File: config.mk
export PLATFORM = ihp-sg13g2
export DESIGN_NAME = pipeline_stall_controller
export DESIGN_NICKNAME = d
export VERILOG_FILES = /design/src/rtl/cpu_ctrl_pkg.sv /design/src/rtl/pipeline_stall_controller_sat_counter.sv /design/src/rtl/pipeline_stall_controller.sv
export SDC_FILE = /design/constraint.sdc
export NUM_CORES = 1
export LEC_CHECK = 0
export BUFFER_PORTS_ARGS = -buffer_cell sg13g2_buf_2
export CAP_MARGIN = 30
export CORE_ASPECT_RATIO = 0.6
export CORE_UTILIZATION = 40
export DETAILED_ROUTE_END_ITERATION = 12
export GPL_TIMING_DRIVEN = 0
export HOLD_SLACK_MARGIN = 0.03
export PLACE_DENSITY = 0.57
export SLEW_MARGIN = 10
export SYNTH_ARGS = -nofsm -noshare
export SYNTH_HDL_FRONTEND = slang
export SYNTH_SLANG_ARGS = --single-unit
export TNS_END_PERCENT = 1
File: constraint.sdc
create_clock -name clk_i -period 1.5 [get_ports clk_i]
set_input_delay 0.075 -clock clk_i [delete_from_list [all_inputs] [get_ports clk_i]]
set_output_delay 0.075 -clock clk_i [all_outputs]
set_load 0.1 [all_outputs]
File: src/rtl/cpu_ctrl_pkg.sv
// Shared definitions for the pipeline control blocks: the stall FSM state
// encoding and default sizing constants.
package cpu_ctrl_pkg;

  typedef enum logic [1:0] {
    RUN      = 2'd0,
    MEM_WAIT = 2'd1,
    ERROR    = 2'd2
  } state_e;

  localparam int DEF_CNT_W       = 16;
  localparam int DEF_WAIT_W      = 8;
  localparam int DEF_MEM_TIMEOUT = 200;

endpackage

File: src/rtl/pipeline_stall_controller_sat_counter.sv
// Saturating up-counter with a synchronous clear; clear wins over increment,
// and the count holds at all-ones instead of wrapping.
module sat_counter #(
  parameter int W = 8
) (
  input  logic         clk_i,
  input  logic         rst_i,
  input  logic         inc_i,
  input  logic         clr_i,
  output logic [W-1:0] count_o
);

  localparam logic [W-1:0] ONE = W'(1);
  localparam logic [W-1:0] MAX = {W{1'b1}};

  logic [W-1:0] r_count;

  always_ff @(posedge clk_i or posedge rst_i) begin
    if (rst_i) begin
      r_count <= '0;
    end else if (clr_i) begin
      r_count <= '0;
    end else if (inc_i && (r_count != MAX)) begin
      r_count <= r_count + ONE;
    end
  end

  assign count_o = r_count;

endmodule

File: src/rtl/pipeline_stall_controller.sv
// Central stall/flush sequencer: merges load-use, branch redirect and the
// data-memory handshake into per-stage write enables, flushes and PC write.
module pipeline_stall_controller
  import cpu_ctrl_pkg::*;
#(
  parameter int CNT_W       = DEF_CNT_W,
  parameter int WAIT_W      = DEF_WAIT_W,
  parameter int MEM_TIMEOUT = DEF_MEM_TIMEOUT
) (
  input  logic             clk_i,
  input  logic             rst_i,
  input  logic             LoadUse_i,
  input  logic             BranchTaken_i,
  input  logic             DMemReq_i,
  input  logic             DMemReady_i,
  output logic             PCWrite_o,
  output logic             IFIDWrite_o,
  output logic             IFIDFlush_o,
  output logic             IDEXFlush_o,
  output logic             EXMEMWrite_o,
  output logic             MEMWBFlush_o,
  output logic             Error_o,
  output logic [CNT_W-1:0] StallCnt_o
);

  // The wait counter already holds MEM_TIMEOUT-1 when the last allowed wait
  // cycle is seen, so reaching the limit means comparing against one less.
  localparam logic [WAIT_W-1:0] TIMEOUT_M1 = WAIT_W'(MEM_TIMEOUT - 1);

  state_e            r_state;
  state_e            w_nextState;
  logic              w_freeze;
  logic              w_waitInc;
  logic              w_waitClr;
  logic              w_stallInc;
  logic [WAIT_W-1:0] w_waitCnt;

  always_ff @(posedge clk_i or posedge rst_i) begin
    if (rst_i) begin
      r_state <= RUN;
    end else begin
      r_state <= w_nextState;
    end
  end

  always_comb begin
    w_nextState = r_state;
    w_freeze    = 1'b0;
    w_waitInc   = 1'b0;
    w_waitClr   = 1'b0;
    unique case (r_state)
      RUN: begin
        if (DMemReq_i && !DMemReady_i) begin
          w_freeze    = 1'b1;
          w_waitInc   = 1'b1;
          w_nextState = MEM_WAIT;
        end
      end
      MEM_WAIT: begin
        // A ready on the timeout cycle still releases the pipeline.
        if (DMemReady_i) begin
          w_waitClr   = 1'b1;
          w_nextState = RUN;
        end else begin
          w_freeze  = 1'b1;
          w_waitInc = 1'b1;
          if (w_waitCnt == TIMEOUT_M1) begin
            w_nextState = ERROR;
          end
        end
      end
      ERROR: begin
        w_freeze = 1'b1;
      end
      default: begin
        w_nextState = RUN;
      end
    endcase
  end

  always_comb begin
    PCWrite_o    = 1'b1;
    IFIDWrite_o  = 1'b1;
    IFIDFlush_o  = 1'b0;
    IDEXFlush_o  = 1'b0;
    EXMEMWrite_o = 1'b1;
    MEMWBFlush_o = 1'b0;
    if (rst_i) begin
      PCWrite_o    = 1'b0;
      IFIDWrite_o  = 1'b0;
      EXMEMWrite_o = 1'b0;
    end else if (w_freeze) begin
      PCWrite_o    = 1'b0;
      IFIDWrite_o  = 1'b0;
      EXMEMWrite_o = 1'b0;
      MEMWBFlush_o = 1'b1;
    end else if (BranchTaken_i) begin
      IFIDFlush_o = 1'b1;
      IDEXFlush_o = 1'b1;
    end else if (LoadUse_i) begin
      PCWrite_o   = 1'b0;
      IFIDWrite_o = 1'b0;
      IDEXFlush_o = 1'b1;
    end
  end

  assign Error_o    = (r_state == ERROR);
  assign w_stallInc = !PCWrite_o && !rst_i;

  sat_counter #(.W(CNT_W)) u_stallCnt (
    .clk_i   (clk_i),
    .rst_i   (rst_i),
    .inc_i   (w_stallInc),
    .clr_i   (1'b0),
    .count_o (StallCnt_o)
  );

  sat_counter #(.W(WAIT_W)) u_waitCnt (
    .clk_i   (clk_i),
    .rst_i   (rst_i),
    .inc_i   (w_waitInc),
    .clr_i   (w_waitClr),
    .count_o (w_waitCnt)
  );

endmodule

**After elaboration in Yosys (flattened, before gate mapping)**

Index checks and enable logic that the tools add are counted.

- Logic and storage cells: 50
- Memory bits (read-only): 0
- Input bits: 6
- Latch bits: 0
- Memory bits (writable): 0
- Flip-flop bits (word level): 26
- Memories kept: 0

- Mux-type cells: 27
- Shift operators: 0
- $lt $le $gt $ge: 0
- $mul: 0
- Divide/modulo/power cells: 0
- Bitwise operators: 1
- Equality and inequality tests: 7
- $add $sub $neg: 2
- Reduce and logical (&&, ||, !) cells: 10

Operator list:

| operator | number |
|---|---|
| $mux 1 | 19 |
| $add 16x1->16 const B | 1 |
| $mux 8 | 2 |
| $ne 16x16->1 const B | 1 |
| $add 8x1->8 const B | 1 |
| $eq 8x8->1 const B | 1 |
| $ne 8x8->1 const B | 1 |
| $mux 2 | 3 |
| $pmux 2 s3 | 1 |
| $logic_and 1x1->1 | 4 |
| $logic_not 1->1 | 3 |
| $ne 3x3->1 const B | 1 |
| $pmux 1 s3 | 1 |
| $reduce_and 3->1 | 1 |
| $eq 2x1->1 const B | 1 |
| $eq 2x2->1 const B | 1 |
| $logic_not 2->1 | 1 |
| $ne 2x2->1 const B | 1 |
| $pmux 1 s2 | 1 |
| $reduce_bool 2->1 | 1 |
| $not 1->1 | 1 |

**Logic depth before layout (Yosys ltp)**

Gate-level depths: netlist of run 1.

- Depth after elaboration: 9
- Mapped depth: 6

**By module**

Synthesis of run 1 repeated with hierarchy kept, for this count alone.

- Cells, all modules: 169
- Area, all modules: 2609.1 µm²

By module, submodules not included:

| module | instances | seq. area each (µm²) | area an instance (µm²) | cells each |
|---|---|---|---|---|
| sat_counter (u_stallCnt) | 1 | 783.8 | 1562.2 | 97 |
| sat_counter (u_waitCnt) | 1 | 391.9 | 722.1 | 43 |
| pipeline_stall_controller | 1 | 98.0 | 324.8 | 29 |

**Worst setup path after synthesis of run 1**

No wires, ideal clock.

- Path type: input to output
- From: input rst_i
- To: output PCWrite_o
- Slack: -583 ps
- Arrival time: 2008 ps
- Data required time: 1425 ps
- Cell stages on the path: 5
- Cells stage by stage: buf_1 > inv_1 > nand2_1 > a21oi_1 > buf_1

- Cells in the longest elaborated chain, start to end: 1

RTL lines:

| element | RTL line | source |
|---|---|---|
| from (decl) | pipeline_stall_controller.sv:11 | `input logic rst_i,` |
| $mux 1 | - |  |
| to (decl) | pipeline_stall_controller.sv:16 | `output logic PCWrite_o,` |

No other way between the ends.

**Final worst setup path of run 1**

- From: register u_stallCnt.r_count[7], in the netlist u_stallCnt.count_o[7]
- To: register u_stallCnt.r_count[2], in the netlist u_stallCnt.count_o[2]

- Cells in the longest elaborated chain, start to end: 2

RTL lines:

| element | RTL line | source |
|---|---|---|
| from (decl) | pipeline_stall_controller_sat_counter.sv:16 | `logic [W-1:0] r_count;` |
| from (signal assigned) | pipeline_stall_controller_sat_counter.sv:24 | `r_count <= r_count + ONE;` |
| $ne 16x16->1 | pipeline_stall_controller_sat_counter.sv:23 | `end else if (inc_i && (r_count != MAX)) begin` |
| $logic_and 1x1->1 | pipeline_stall_controller_sat_counter.sv:23 |  |

No other way between the ends.
A chain may end at the register's enable or synchronous reset.

==> run metrics, run 1 <==
Net Switching=0.6374 mW; Worst-Skew Late Latency=0.20 ns; CTS tree=built; first-pass GRT wire length=~8400 um; Initial DRC Count=85; I/O pin count=29; LEAKAGE=roughly 210 nW; Post-DRT Antenna Nets=0; clock share of power=0.144; CP max FO=5; CP delay by family, top=simple AND/OR/NAND/NOR gates; DIE AREA=13610 um2; hold_sp=DMemReady_i; vias in the first global route=1332; Mapped Area=between 2000 and 3000 um2; CP Data Required Time=1.55 ns; syn_area_per_cell=16.35 um2; GRT Total Usage=0.05551; Root Buffer=buf_4; Syn-to-layout area delta=15.67%; CP Class=reg2reg; Slew @ Worst Pin=~0.37 ns; TAP cells=0; Tmin final=~1.4 ns; Core Region=roughly 6300 um2; WL/cell=around 26 um; RSZ-0062 raised after global routing=no; grt ovf=0; max-fanout violation count=0; r2r endpoint=u_stallCnt.count_o[2]; initial antenna violation count=0; Critical Path Sink Type=flip-flop; Max-slew headroom=0.8526; Comb pwr share=0.270; Seq. cell area=1274 um2; Pins Over Slew Limit=0; Hold Crit Class=in2reg; commonest cells in the netlist=dfrbpq_1, inv_1, nand3_1, a21oi_1, nand2_1; FF-to-FF Start=u_stallCnt.count_o[7]; pre-CTS WS=0.01185 ns; switching portion of total power=0.3277; Clock Sinks=26; area of the multi-input gates=1227 um2; Longest Clk Path Bufs=2; final worst-path cycle share=0.9249; # nets final=approximately 210; setup bufs post-CTS=0; count leader, synth=dfrbpq_1; Hold Path Cell Cnt=4; Max Clk Rate=720.8 MHz; Synth area leader=dfrbpq_1; r2r setup slk=between 0.1 and 0.15 ns; Pwr Density=around 640 nW/um2; DP Cell Count=between 150 and 200; final hold viol count=0; FP Rows=16; number of buffers and inverters on the critical path=0; pin count of the biggest net entering global routing=9; Synth Register Bits=26; top cells by area, synth=dfrbpq_1, nand3_1, mux2_1, a21oi_1, o21ai_1; maximum VDD drop=5.862 mV; Worst Skew=0.005186 ns; CP arrival=approximately 1.4 ns; CTS Buf Count=5; run status=complete, no violations; Routability Congestion=between 0.5 and 0.6; top_reg_cell synth=dfrbpq_1; I/O Buffers=28; critical path's slowest cell=nor4_2; Max stage delay on crit path=0.35 ns; post-detail-place hpwl=between 4000 and 5000 um; Ys Warns=1; Total Power Consumption=about 1.9 mW; diode count=0; drt first pass iters=4; initial cell density of the core=0.4172; part of the power in registers=0.586; vias=1280; WL final=between 5000 and 6000 um; post-synth top area share=0.4868; CP Cell Sequence=nand4_1 -> nor4_2 -> nand3_1 -> a221oi_1; Die X=~140 um; fraction of layout cells with a size suffix above 1=0.2167; post-route insts no fill=between 200 and 250; CP startpoint kind=flip-flop; Worst-path clk slew=0.05 ns; final routed DRC violation total=0; Final Worst Setup Slack=around 0.11 ns; Synth Instances=160; sequential-to-total area share from yosys stat=0.4868; final setup violating endpoints=0; Vias/cell=around 6.3; setup_tns=0 ns; Int Power=between 1 and 1.5 mW; Unique masters post-synth=29; htree depth=2; syn nets=166; Max-Cap Viols=0; hold-critical path endpoint=r_state[1]; die height=between 90 and 100 um; cells on worst reg2reg path=4; fill count=between 300 and 400
power by group through the flow:
stage	clock network [mW]	registers (mW)	logic, mW
2_1_floorplan	0	1.39	0.163
3_3_place_gp	0	1.15	0.513
3_5_place_dp	0	1.15	0.527
4_1_cts	0.292	1.14	0.528
5_1_grt	0.315	1.15	0.552
6_report	0.280	1.14	0.525
final cells by class:
type | count | area share
Buffer | 6 | 0.01679
Clock buffer | 5 | 0.02398
Clock inverter | 2 | 0.003597
Inverter | 14 | 0.02578
Multi-Input combinational cell | 114 | 0.4053
Sequential cell | 26 | 0.4209
Timing Repair Buffer | 36 | 0.1037
cell usage in the layout (no fill, tap or decap), types with 4 or more instances in the layout:
cell type  netlist  final
nor2_1           6      6
nor3_1           6      6
nand4_1          4      4
nand3_1         13     13
inv_1           14     15
o21ai_1          9      9
nand3b_1         4      4
or2_1            4      4
buf_4            0      5
and2_1           5      5
nand2_1         10     10
buf_2            3     33
buf_1            3      9
or4_1            4      4
mux2_1           6      6
nor4_1           6      6
a21oi_1         10      9
dfrbpq_1        26     26
worst register-to-register path: stages, from the launching register on:
cell and delay, ns:
dfrbpq_1 0.24, nand4_1 0.25, nor4_2 0.35, nand3_1 0.23, a221oi_1 0.18
sequential cells by signal, indices dropped and copies added, names as in the netlist:
signal	flops
u_stallCnt.count_o	16
r_state	2
u_waitCnt.count_o	8
routing by layer:
layer,track usage,vias up,wire length [um]
Metal5,0,-,0
Metal4,0,0,16
Metal3,0.1080,16,2916
Metal2,0.1141,589,2387
Metal1,-,675,-
how the worst max path moves through the flow:
| stage | start | endpoint | slack (ns) | depth (start not counted) |
|---|---|---|---|---|
| global placement | rst_i | PCWrite_o | 0.18 | 7 |
| detailed placement | rst_i | PCWrite_o | 0.01 | 10 |
| finish | u_stallCnt.count_o[7] | u_stallCnt.count_o[2] | 0.11 | 4 |
| global route | u_stallCnt.count_o[7] | u_stallCnt.count_o[2] | 0.01 | 4 |
| CTS | rst_i | PCWrite_o | 0.02 | 10 |
| floorplan | r_state[1] | MEMWBFlush_o | 0.06 | 3 |
what timing repair did:
item | 4_1_cts | 5_1_grt
endpoints found under the setup margin | 0 | 5
hold buffers | 0 | 0
endpoints found under the hold margin | 0 | 0
resized for setup | 0 | 1
kinds of logic (layout without fill, tap and decap cells):
family          after synthesis  after routing  synth area share
simple gates                 79             79            0.3051
flops                        26             26            0.4868
compound gates               24             24           0.09083
buf+inv                      20             63           0.04785
mux                           6              6           0.04161
xor+xnor                      5              5           0.02774
stage by stage:
| step | hold WS, ns | area [um2] | utilization |
|---|---|---|---|
| 3_3_place_gp | 0.2859 | 2883 | 0.4598 |
| 4_1_cts | 0.1573 | 3025 | 0.4824 |
| 5_1_grt | 0.1821 | 3026 | 0.4826 |
| 2_1_floorplan | 0.2386 | 2629 | - |
| 3_5_place_dp | 0.2875 | 2941 | 0.4690 |
| 6_report | 0.1656 | 3026 | 0.4826 |
No activity file was read; power rests on OpenSTA's default activity.
==> run 2, diff against run 1 <==
==> constraint.sdc (replaced) <==
create_clock -name clk_i -period 1.55 [get_ports clk_i]
set_input_delay 0.0775 -clock clk_i [delete_from_list [all_inputs] [get_ports clk_i]]
set_output_delay 0.0775 -clock clk_i [all_outputs]
set_load 0.1 [all_outputs]
==> run metrics, run 2 (same netlist as run 1, synthesis figures left out) <==
CP Data Required Time=1.63 ns (+0.08 ns); grt ovf=0 (unchanged); Routability Congestion=0.5548 (about the same); Int Power=1.265 mW (-3.2%); max-fanout violation count=0 (unchanged); CTS tree=built; LEAKAGE=216.2 nW (+1.6%); Worst Skew=0.003441 ns (-0.001745 ns); final hold viol count=0 (unchanged); final routed DRC violation total=0 (unchanged); fraction of layout cells with a size suffix above 1=0.2118 (-0.004926); Net Switching=0.6150 mW (-3.5%); Tmin final=1.373 ns (-0.01412 ns); CP Class=reg2reg; cell mode on critical path=buf_2; Worst-path clk slew=0.05 ns (about the same); Post-DRT Antenna Nets=0 (unchanged); clock share of power=0.143 (about the same); post-route insts no fill=203 (unchanged); Seq. cell area=1274 um2 (unchanged); run status=complete, no violations; Longest Clk Path Bufs=2 (unchanged); CP Cell Sequence=or2_1 -> buf_2 -> a221oi_1 -> buf_2 -> buf_1 -> nor4_2 -> mux2_1; Clock Sinks=26 (unchanged); maximum VDD drop=4.959 mV (-15%); fill count=364 (-6.2%); CP max FO=8 (+3); most frequent cells in the layout=buf_2, dfrbpq_1, inv_1; CP arrival=1.46 ns (+0.02 ns); Final Worst Setup Slack=0.1768 ns (+0.06411 ns); die height=97.65 um (unchanged); part of the power in registers=0.586 (about the same); Syn-to-layout area delta=15.60% (about the same); critical path's slowest cell=dfrbpq_1; Slew @ Worst Pin=0.3896 ns (+0.01996 ns); I/O Buffers=28 (unchanged); RSZ-0062 raised after global routing=no; Die X=139.4 um (unchanged); htree depth=2 (unchanged); area of the multi-input gates=1227 um2 (unchanged); Worst-Skew Late Latency=0.20 ns (about the same); Max-Cap Viols=0 (unchanged); initial antenna violation count=0 (unchanged); Max Clk Rate=728.2 MHz (+1.0%); Critical Path Sink Type=flip-flop; pin count of the biggest net entering global routing=9 (unchanged); diode count=0 (unchanged); vias in the first global route=1325 (-0.53%); post-detail-place hpwl=4066 um (-4.9%); max FFs per register=16 (unchanged); Comb pwr share=0.271 (about the same); Max-slew headroom=0.8446 (-0.007960); first-pass GRT wire length=8200 um (-1.9%); initial cell density of the core=0.4172 (unchanged); final setup violating endpoints=0 (unchanged); DIE AREA=13610 um2 (unchanged); Root Buffer=buf_4; Pins Over Slew Limit=0 (unchanged); drt first pass iters=4 (unchanged); WL final=5116 um (-3.8%); vias=1280 (unchanged); WL/cell=25.20 um (-3.8%); # nets final=209 (unchanged); Pwr Density=621.6 nW/um2 (-3.3%); Hold Crit Class=in2reg; number of buffers and inverters on the critical path=3 (+3); setup_tns=0 ns (unchanged); final worst-path cycle share=0.8859 (-0.03894); Max stage delay on crit path=0.25 ns (-0.10 ns); setup bufs post-CTS=0 (unchanged); GRT Total Usage=0.05385 (-0.001652); DP Cell Count=196 (unchanged); I/O pin count=29 (unchanged); CP delay by family, top=buffers and inverters; Core Region=6271 um2 (unchanged); CP startpoint kind=flip-flop; pre-CTS WS=0.09873 ns (+0.08687 ns); switching portion of total power=0.3271 (-0.0006178); Initial DRC Count=38 (-55%); most common cell after layout, fill and taps aside=buf_2; FP Rows=16 (unchanged); TAP cells=0 (unchanged); Vias/cell=6.305 (unchanged); CTS Buf Count=5 (unchanged)
## run 2: worst register-to-register path, delay by kind of cell, from the launching register on
| kind | cells | stage delay [ns] |
|---|---|---|
| buffers and inverters | 3 | 0.39 |
| AND/OR/NAND/NOR | 2 | 0.32 |
| flip-flops | 1 | 0.25 |
| multiplexers | 1 | 0.20 |
| AO/OA/AOI/OAI | 1 | 0.11 |
## run 2: final timing paths
check                                        from                      to  slack (ns)  cells after the start
max                                    r_state[0]  u_stallCnt.count_o[14]        0.18                      7
min                                   DMemReady_i              r_state[1]        0.16                      4
max reg2reg                            r_state[0]  u_stallCnt.count_o[14]        0.18                      7
min reg2reg                u_stallCnt.count_o[11]  u_stallCnt.count_o[11]        0.29                      1
max in group asynchronous                   rst_i   u_stallCnt.count_o[0]        0.77                      6
min in group asynchronous                   rst_i    u_waitCnt.count_o[1]        0.66                      6
## run 2: layer usage
metal	global-route usage	vias up	wire length (um)
Metal1	-	675	-
Metal2	0.1113	590	2239
Metal3	0.1043	15	2837
Metal4	0	0	39
Metal5	0	-	0
## run 2: layout make-up
cell class              instances  area share
flip-flops and latches         26      0.4211
multi-input cells             114      0.4055
repair buffers                 36      0.1038
inverters                      14     0.02579
clock buffers                   5     0.02400
plain buffers                   6     0.01620
clock inverters                 2    0.003599
## run 2: what timing repair did
item / in CTS / in global routing
hold buffers: 0 / 0
resized for setup: 0 / 1
setup endpoints to repair: 0 / 2
## run 2: through the flow
step | utilization | hold slack [ns] | area (um2) | power [mW]
final | 0.4824 | 0.1601 | 3025 | 1.880
after floorplan | - | 0.2411 | 2627 | 1.502
after global placement | 0.4595 | 0.2874 | 2881 | 1.605
after detailed placement | 0.4688 | 0.2866 | 2939 | 1.624
after CTS | 0.4821 | 0.1497 | 3023 | 1.890
after global routing | 0.4824 | 0.1762 | 3025 | 1.952
## run 2: power groups by stage
| stage | sequential (mW) | combinational, mW | clock [mW] |
|---|---|---|---|
| 2_1_floorplan | 1.35 | 0.157 | 0 |
| 3_3_place_gp | 1.11 | 0.496 | 0 |
| 3_5_place_dp | 1.11 | 0.512 | 0 |
| 4_1_cts | 1.10 | 0.512 | 0.277 |
| 5_1_grt | 1.11 | 0.536 | 0.302 |
| 6_report | 1.10 | 0.510 | 0.268 |
==> run 3, diff against run 2 <==
--- a/config.mk
+++ b/config.mk
@@ -16,5 +16,6 @@
 export SLEW_MARGIN = 10
 export SYNTH_ARGS = -nofsm -noshare
 export SYNTH_HDL_FRONTEND = slang
+export SYNTH_HIERARCHICAL = 1
 export SYNTH_SLANG_ARGS = --single-unit
 export TNS_END_PERCENT = 1
==> run metrics, run 3 <==
run status=complete, no violations; die height=97.56 um (about the same); post-detail-place hpwl=4071 um (+0.12%); initial cell density of the core=0.4161 (-0.001157); diode count=0 (unchanged); FP Rows=16 (unchanged); utilization after layout=0.4899 (+0.007523); htree depth=2 (unchanged); drt first pass iters=4 (unchanged); DIE AREA=13590 um2 (-0.19%); hold buffer count at CTS=0 (unchanged); top cells by area, synth=dfrbpq_1, nor3_1, a21oi_1, nor2_1, inv_1; wire length on Metal4=77 um (+97%); final worst-path cycle share=0.9524 (+0.06654); TAP cells=0 (unchanged); CP startpoint kind=flip-flop; Max-slew headroom=0.7915 (-0.05314); maximum VDD drop=6.832 mV (+38%); commonest cells in the netlist=dfrbpq_1, nor3_1, a21oi_1, inv_1, nor2_1; syn_area_per_cell=15.44 um2 (-5.6%); compound-cell area share of the yosys netlist=0.09666 (+0.005829); Int Power=1.044 mW (-17%); Die X=139.3 um (-0.10%); Core Region=6271 um2 (unchanged); Pwr Density=405.5 nW/um2 (-35%); final hold viol count=0 (unchanged); final setup violating endpoints=0 (unchanged); Max Clk Rate=677.4 MHz (-7.0%); Ys Warns=5 (+4); CP Data Required Time=1.62 ns (about the same); GRT Total Usage=0.05529 (+0.001435); Hold Crit Class=in2reg; fraction of layout cells with a size suffix above 1=0.2322 (+0.02040); Worst-Skew Late Latency=0.20 ns (about the same); grt ovf=0 (unchanged); Initial DRC Count=95 (+150%); Mapped Area=2609 um2 (-0.28%); Longest Clk Path Bufs=2 (unchanged); CTS tree=built; area share of xor/xnor cells in the synthesized design=0.005563 (-0.02218); vias=1365 (+6.6%); Root Buffer=buf_4; WL/cell=24.78 um (-1.7%); combinational family with the most area after synthesis=simple AND/OR/NAND/NOR gates; Vias/cell=6.469 (+2.6%); Pins Over Slew Limit=0 (unchanged); I/O pin count=29 (unchanged); Simple-Gate Fraction of Synth Area=0.3394 (+0.03422); Unique masters post-synth=25 (-14%); initial antenna violation count=0 (unchanged); CTS Buf Count=5 (unchanged); Post-DRT Antenna Nets=0 (unchanged); Net Switching=0.2012 mW (-67%); WL final=5228 um (+2.2%); CP arrival=1.55 ns (+0.09 ns); Max-Cap Viols=0 (unchanged); syn nets=175 (+5.4%); pin count of the biggest net entering global routing=11 (+2); Total Power Consumption=1.246 mW (-34%); switching portion of total power=0.1616 (-0.1656); Metal2 Routed Length=2297 um (+2.6%); routed wl Metal3=2852 um (+0.53%); most common cell after layout, fill and taps aside=buf_2; DP Area=2921 um2 (-0.62%); # nets final=217 (+3.8%); most frequent cells in the layout=buf_2, dfrbpq_1, nor3_1; Tmin final=1.476 ns (+0.1031 ns); post-route insts no fill=211 (+3.9%); pre-CTS WS=-0.1670 ns (-0.2658 ns); Syn-to-layout area delta=17.73%; Slew @ Worst Pin=0.5229 ns (+0.1332 ns); setup_tns=0 ns (unchanged); Final Worst Setup Slack=0.07370 ns (-0.1031 ns); max FFs per register=16 (unchanged); DP Cell Count=199 (+1.5%); max-fanout violation count=0 (unchanged); count leader, synth=dfrbpq_1; Worst Skew=0.005744 ns (+0.002303 ns); Routability Congestion=0.5867 (+5.7%); post-synth top area share=0.4882 (+0.001347); final instance area=3072 um2 (+1.6%); Synth Instances=169 (+5.6%); Synth area leader=dfrbpq_1; Worst-path clk slew=0.05 ns (about the same); fill count=380 (+4.4%); Clock Sinks=26 (unchanged); clock share of power=0.218 (+0.075); I/O Buffers=28 (unchanged); part of the power in registers=0.734 (+0.148); mux contribution to synthesized area=0.02086 (-0.02075); hold slack=0.1163 ns (-0.04389 ns); top_reg_cell synth=dfrbpq_1; Comb pwr share=0.048 (-0.223); Critical Path Sink Type=flip-flop; sequential-to-total area share from yosys stat=0.4882 (+0.001347); final routed DRC violation total=0 (unchanged); LEAKAGE=212.6 nW (-1.7%); CP Class=reg2reg; Synth Register Bits=26 (unchanged); vias in the first global route=1390 (+4.9%); first-pass GRT wire length=8524 um (+4.0%); CP max FO=4 (-4)
## run 3: changes by cell type in the layout (fill, tap and decap cells not counted), moves of 4 or more
cell,delta
o21ai_1,-6
or4_1,-4
nor4_1,-5
nand3_1,-5
nor2_1,+10
and4_1,+4
a21oi_1,+9
nor3_1,+16
## run 3: repair_timing
| action | 4_1_cts | 5_1_grt |
|---|---|---|
| resized for setup | 1 | 7 |
| setup buffers | 2 | 4 |
| pin swaps | 3 | 3 |
| endpoints found under the setup margin | 8 | 8 |
## run 3: layout make-up
cell class | instances | area, um2 | share of cell area
multi-input cells | 121 | 1230 | 0.4005
plain buffers | 3 | 59.88 | 0.01949
tie cells | 1 | 7.258 | 0.002363
clock inverters | 2 | 10.89 | 0.003544
inverters | 17 | 94.35 | 0.03071
repair buffers | 36 | 321.1 | 0.1045
flip-flops and latches | 26 | 1276 | 0.4152
clock buffers | 5 | 72.58 | 0.02363
## run 3: cell families after synthesis
| logic type | count (synthesis) |
|---|---|
| other cells | 1 |
| flops | 26 |
| xor+xnor | 1 |
| compound gates | 26 |
| buf+inv | 21 |
| mux | 3 |
| simple gates | 91 |
## run 3: per-layer routing
metal	part of all wire	global-route usage	vias to the layer above
Metal1	-	-	704
Metal2	0.44	0.1156	640
Metal3	0.55	0.1061	21
Metal4	0.015	0	0
Metal5	0	0	-
## run 3: power groups by stage
stage	clock [mW]	combinational, mW	sequential [mW]
final	0.272	0.0595	0.914
after global routing	0.310	0.0654	0.914
after CTS	0.276	0.0570	0.914
after detailed placement	0	0.0562	0.927
after global placement	0	0.0533	0.926
after floorplan	0	0.0259	0.938
## run 3: worst paths after layout
check                           depth (start not counted)              startpoint                      to  slack (ns)
worst max-delay path                                    8              r_state[1]  u_stallCnt/count_o[15]        0.07
worst min-delay path                                    4             DMemReady_i              r_state[1]        0.12
worst max register to register                          8              r_state[1]  u_stallCnt/count_o[15]        0.07
worst min register to register                          2  u_stallCnt/count_o[15]  u_stallCnt/count_o[15]        0.33
max in group asynchronous                               4                   rst_i  u_stallCnt/count_o[14]        0.78
min in group asynchronous                               2                   rst_i              r_state[0]        0.14
## run 3: worst max-delay path, stage by stage, from the launching register on
cell	delay, ns
dfrbpq_1	0.22
nor2_2	0.12
a21oi_2	0.09
a21oi_2	0.11
nand4_1	0.22
nor4_2	0.24
buf_2	0.14
nand4_1	0.12
a21oi_1	0.09
